$ cat src/rtl/dbg_responder.sv
// dbg_responder: debug host command engine for register reads, cycle/retire counters and halt/step control
module dbg_responder #(
    parameter int DATA_W        = 32,
    parameter int ADDR_W        = 5,
    parameter int RF_LAT        = 1,
    parameter int HALT_ON_RESET = 0
) (
    input  logic              clk,
    input  logic              rst_n,
    input  logic              dbg_req_valid,
    output logic              dbg_req_ready,
    input  logic [2:0]        dbg_cmd,
    input  logic [ADDR_W-1:0] dbg_addr,
    input  logic [7:0]        dbg_arg,
    output logic              dbg_rsp_valid,
    input  logic              dbg_rsp_ready,
    output logic [DATA_W-1:0] dbg_rsp_data,
    output logic              dbg_rsp_err,
    output logic              rf_rd_en,
    output logic [ADDR_W-1:0] rf_rd_addr,
    input  logic [DATA_W-1:0] rf_rd_data,
    input  logic              cpu_retire,
    output logic              cpu_stall,
    output logic              halted
);
    typedef enum logic [2:0] {IDLE, RF_RD, RF_WAIT, STEP, RESP} state_t;

    localparam logic [2:0] OP_READ_REG = 3'd1;
    localparam logic [2:0] OP_READ_CYC = 3'd2;
    localparam logic [2:0] OP_HALT     = 3'd3;
    localparam logic [2:0] OP_RESUME   = 3'd4;
    localparam logic [2:0] OP_STEP     = 3'd5;
    localparam logic [2:0] OP_READ_RET = 3'd6;
    localparam logic [2:0] OP_BAD      = 3'd7;
    localparam logic [1:0] LAT_SAMPLE  = 2'(RF_LAT - 1);
    localparam logic [1:0] LAT_DONE    = 2'(RF_LAT);

    state_t            state, state_nxt;
    logic              pend;
    logic [2:0]        cmd;
    logic [ADDR_W-1:0] addr;
    logic [7:0]        arg, step_cnt;
    logic [1:0]        wait_cnt;
    logic [DATA_W-1:0] cyc, ret, cyc_nxt, ret_nxt, data, data_nxt;
    logic              err, err_nxt, stall, stall_nxt, hlt, hlt_nxt;

    assign cyc_nxt       = stall ? cyc : cyc + 1'b1;
    assign ret_nxt       = cpu_retire ? ret + 1'b1 : ret;
    assign dbg_req_ready = (state == IDLE) && !pend;
    assign dbg_rsp_valid = state == RESP;
    assign dbg_rsp_data  = data;
    assign dbg_rsp_err   = err;
    assign rf_rd_en      = state == RF_RD;
    assign rf_rd_addr    = addr;
    assign cpu_stall     = stall;
    assign halted        = hlt;

    // Next state, response payload and run control; counter reads capture the value the counter takes at the RESP-entry edge
    always_comb begin
        state_nxt = state;
        data_nxt  = data;
        err_nxt   = err;
        stall_nxt = stall;
        hlt_nxt   = hlt;
        case (state)
            IDLE: begin
                if (pend) begin
                    state_nxt = RESP;
                    data_nxt  = '0;
                    err_nxt   = 1'b0;
                    case (cmd)
                        OP_READ_CYC: data_nxt = cyc_nxt;
                        OP_READ_RET: data_nxt = ret_nxt;
                        OP_BAD:      err_nxt  = 1'b1;
                        OP_HALT: begin
                            data_nxt  = cyc_nxt;
                            stall_nxt = 1'b1;
                            hlt_nxt   = 1'b1;
                        end
                        OP_RESUME: begin
                            data_nxt  = ret_nxt;
                            stall_nxt = 1'b0;
                            hlt_nxt   = 1'b0;
                        end
                        OP_STEP: begin
                            err_nxt   = !(hlt && arg != 8'd0);
                            state_nxt = err_nxt ? RESP : STEP;
                            stall_nxt = err_nxt ? stall : 1'b0;
                        end
                        default: ;
                    endcase
                end else if (dbg_req_valid && dbg_cmd == OP_READ_REG) begin
                    state_nxt = RF_RD;
                end
            end
            RF_RD: begin
                state_nxt = RF_WAIT;
                err_nxt   = 1'b0;
            end
            RF_WAIT: begin
                data_nxt  = (wait_cnt == LAT_SAMPLE) ? rf_rd_data : data;
                state_nxt = (wait_cnt == LAT_DONE) ? RESP : RF_WAIT;
            end
            STEP: begin
                if (cpu_retire && 8'(step_cnt + 8'd1) == arg) begin
                    state_nxt = RESP;
                    stall_nxt = 1'b1;
                    data_nxt  = ret_nxt;
                    err_nxt   = 1'b0;
                end
            end
            RESP: state_nxt = dbg_rsp_ready ? IDLE : RESP;
            default: state_nxt = IDLE;
        endcase
    end

    // State, command latch, counters and sequencing registers
    always_ff @(posedge clk) begin
        if (!rst_n) begin
            state    <= IDLE;
            pend     <= 1'b0;
            cmd      <= '0;
            addr     <= '0;
            arg      <= '0;
            data     <= '0;
            err      <= 1'b0;
            stall    <= HALT_ON_RESET != 0;
            hlt      <= HALT_ON_RESET != 0;
            cyc      <= '0;
            ret      <= '0;
            step_cnt <= '0;
            wait_cnt <= '0;
        end else begin
            state    <= state_nxt;
            data     <= data_nxt;
            err      <= err_nxt;
            stall    <= stall_nxt;
            hlt      <= hlt_nxt;
            cyc      <= cyc_nxt;
            ret      <= ret_nxt;
            pend     <= dbg_req_valid && dbg_req_ready && dbg_cmd != OP_READ_REG;
            wait_cnt <= (state == RF_WAIT) ? wait_cnt + 2'd1 : 2'd0;
            step_cnt <= (state == STEP) ? step_cnt + 8'(cpu_retire) : 8'd0;
            if (dbg_req_valid && dbg_req_ready) begin
                cmd  <= dbg_cmd;
                addr <= dbg_addr;
                arg  <= dbg_arg;
            end
        end
    end
endmodule
$ cat config.mk
export PLATFORM = ihp-sg13g2
export DESIGN_NAME = dbg_responder
export DESIGN_NICKNAME = d
export VERILOG_FILES = /design/src/rtl/dbg_responder.sv
export SDC_FILE = /design/constraint.sdc
export NUM_CORES = 1
export LEC_CHECK = 0
export ABC_AREA = 1
export BUFFER_PORTS_ARGS = -buffer_cell sg13g2_buf_1
export CELL_PAD_IN_SITES_DETAIL_PLACEMENT = 1
export CELL_PAD_IN_SITES_GLOBAL_PLACEMENT = 1
export CORE_ASPECT_RATIO = 0.75
export CORE_MARGIN = 35
export CORE_UTILIZATION = 46
export DETAILED_ROUTE_END_ITERATION = 16
export PLACE_DENSITY = 0.93
export SLEW_MARGIN = 20
export SYNTH_ARGS = -nofsm -noshare
export SYNTH_HDL_FRONTEND = slang
export SYNTH_SLANG_ARGS = --single-unit
$ cat constraint.sdc
create_clock -name clk -period 2.9 [get_ports clk]
set_clock_uncertainty 0.1 [all_clocks]
set_input_delay 0.435 -clock clk [delete_from_list [all_inputs] [get_ports clk]]
set_output_delay 0.435 -clock clk [all_outputs]
set_load 0.01 [all_outputs]
==> results.yml <==
outcome:
  outcome: "finished, violations left"
  failed_checks: "max-fanout violations"
logic_synthesis:
  ys_dominant_reg_cell: "dfrbpq_1"
  yosys_warnings: 1
  netlist_instances: 759
  ys_ff_latch: 129
  yosysUniqueCellTypes: 25
  syn_area_per_cell_um2: 15.7
  seq_area_frac_synth_pct: 52.9
  netlist_area_mm2: 0.0119
finish:
  antenna_cells: 0
  nets: 1111
  area_growth_pct: 28.0
  post-route-util_pct: 60.5
  drive_above_1_share_pct: 6.34
grt:
  grt_overflow: 0
  grt_max_degree: 17
  grt_first_pass_wirelength_mm: 53.5
  antenna_found_initial: 0
  grt_util_all_layers_pct: 8.71
  first_global_vias: 6847
sta:
  hold_violations: 0
  tightest_slew_ns: 0.419
  maxSlewHeadroom_pct: 83.3
  hold_ws_ns: 0.134
  max_freq_ghz: 0.351
  fin_crit_ns: 2.85
  setup_violations: 0
  fin_setup_tns_ns: 0
  period_share_pct: 98.3
  fanout_violations: 1
  fin_ws_ns: 0.0507
  drv_slew: 0
worst_setup_path:
  endpoint_kind: "flop"
  rrSetupSlack_ns: 0.05
  cp_slowest_stage_delay_ns: 0.30
  slowest_stage: "nand4_1"
  path_class: "flop to flop"
  worstPathMaxFanout: 6
  startpoint_type: "flop"
  cp_top_family: "simple AND/OR/NAND/NOR gates"
  cp_num_buf_inv: 2
  cp_data_arrival_time_ns: 2.98
  cp_common_cell: "nor3_2"
  path_cells: "nand2_2, nor3_2, nand4_1, nor3_2, nand4_1, nor3_2, nand4_1, buf_2, nor3_2, inv_1, o21ai_1, nand3_1, a21oi_1"
  cp.required_ns: 3.03
clocking:
  clk_latency_ns: 0.38
  cts_max_path_buffers: 3
  cts_htree_levels: 5
  cts_tree: "built"
  cts-buffers-inserted: 49
  cts_hold_buf: 0
  clkTransAtPathRegs_ns: 0.03
  clock-root-buffer: "buf_8"
  cts.sinks: 129
die:
  die_h_um: 210
  n_tap_cell: 0
  start_util_pct: 47.3
  ios: 96
  die_area_mm2: 0.0537
  die_x_um: 256
  coreArea_mm2: 0.0253
  rows: 36
flow_run:
  max-cap-violations: 0
detailed_routing:
  viasPerCell: 6.49
  wl_mm: 36.6
  num_vias: 6865
  route.detailed.drc: 0
  drt_iter0_markers: 484
  wl_metal4_mm: 2.44
  wl_per_cell_um: 34.7
  routed-wl-metal3_mm: 14.4
  ant_nets: 0
  dr.pass1.iters: 5
  wl_metal2_mm: 19.7
placement:
  pre_cts_slack_ns: 0.0698
  hpwl_mm: 23.7
  gp_congestion: 0.489
  io_buffers: 95
hold_path:
  min_path_type: "input port to flop"
pwr:
  powerDensity_mw_per_mm2: 425
  p_leak_uw: 0.573
  worst_ir_drop_vdd_mv: 5.69
==> power breakdown <==
group	switching (µW)	internal, µW	total (µW)
clock network	711	1630	2350
registers	117	2750	2870
logic	893	386	1280
total	1720	4770	6490
==> metal layers <==
layer   up-vias  global-route usage [%]  part of all wire (%)
Metal3      373                    12.5                    39
Metal5        -                       0                  0.27
Metal1     3106                       -                     -
Metal2     3377                    22.9                    54
Metal4        9                   0.454                   6.7
==> what timing repair did <==
| action | CTS | global route |
|---|---|---|
| endpoints found under the hold margin | 0 | 0 |
| resized for setup | 2 | 4 |
| pin swaps | 0 | 4 |
| setup endpoints to repair | 5 | 21 |
| setup buffers | 0 | 7 |
==> registers in the layout (all words and copies together), names as in the netlist <==
signal        flops
state             3
dbg_rsp_data     32
pend              1
ret              32
cmd               3
step_cnt          8
halted            1
cpu_stall         1
wait_cnt          2
dbg_rsp_err       1
rf_rd_addr        5
cyc              32
arg               8
==> cell type report <==
cell class,instances,area [µm²]
tie,129,936
clock inverter,1,5.44
fill,1740,9990
timing repair buffer,152,1130
clock buffer,49,1500
sequential,129,6320
inverter,88,481
multi-input combinational,509,4910
==> path summary, 6_finish.rpt <==
check / cells past startpoint / start / end
worst max-delay path: 13 / ret[0] / dbg_rsp_data[28]
worst min-delay path: 3 / dbg_arg[7] / arg[7]
worst max register to register: 13 / ret[0] / dbg_rsp_data[28]
worst min register to register: 1 / wait_cnt[0] / wait_cnt[0]
==> cells in the mapped netlist (13+ instances only) <==
cell	n	share of area, %
nand3_1	18	1.4
o21ai_1	59	4.5
nor2_1	97	5.9
buf_1	31	1.9
inv_1	88	4.0
xnor2_1	43	5.2
dfrbpq_1	129	53
and2_1	29	2.2
nor2b_1	17	1.3
a21oi_1	79	6.0
nor3_1	33	2.5
xor2_1	13	1.6
nand2_1	49	3.0
a221oi_1	20	2.4
==> stage by stage <==
step | total power (µW) | cells | area [µm²]
finish | 6490 | 1057 | 15300
CTS | 6450 | 1050 | 15200
detailed placement | 4040 | 1000 | 13700
global placement | 3990 | 999 | 13700
global route | 6700 | 1057 | 15300
floorplan | 3520 | 887 | 12900
==> worst reg2reg max path, stage by stage (launching register included) <==
cell	delay, ns
dfrbpq_1	0.21
nand2_2	0.10
nor3_2	0.18
nand4_1	0.30
nor3_2	0.28
nand4_1	0.28
nor3_2	0.25
nand4_1	0.17
buf_2	0.12
nor3_2	0.21
inv_1	0.14
o21ai_1	0.16
nand3_1	0.11
a21oi_1	0.09
==> logic make-up after synthesis <==
kind of cell | after synthesis | synth area share (%)
buffers and inverters | 120 | 6.09
AOI/OAI and AO/OA | 167 | 13.8
other | 1 | 0.0608
DFF | 129 | 52.9
xor gates and xnor gates | 56 | 6.81
and+or+nand+nor | 286 | 20.4
==> placed cells by master (no fill, tap or decap), drive strengths merged <==
cell type / synthesis / routed
buf: 32 / 201
dfrbpq: 129 / 129
tiehi: 1 / 129
nor2: 97 / 97
inv: 88 / 89
a21oi: 79 / 79
o21ai: 59 / 59
nand2: 51 / 51
xnor2: 43 / 43
nor3: 37 / 37
and2: 29 / 29
a221oi: 20 / 20
nand3: 18 / 18
nor2b: 17 / 17
xor2: 13 / 13
nor4: 10 / 10
nand4: 10 / 10
nand2b: 8 / 8
a22oi: 6 / 6
and3: 5 / 5
nand3b: 4 / 4
a21o: 3 / 3
Power figures use the tool's default switching activity.
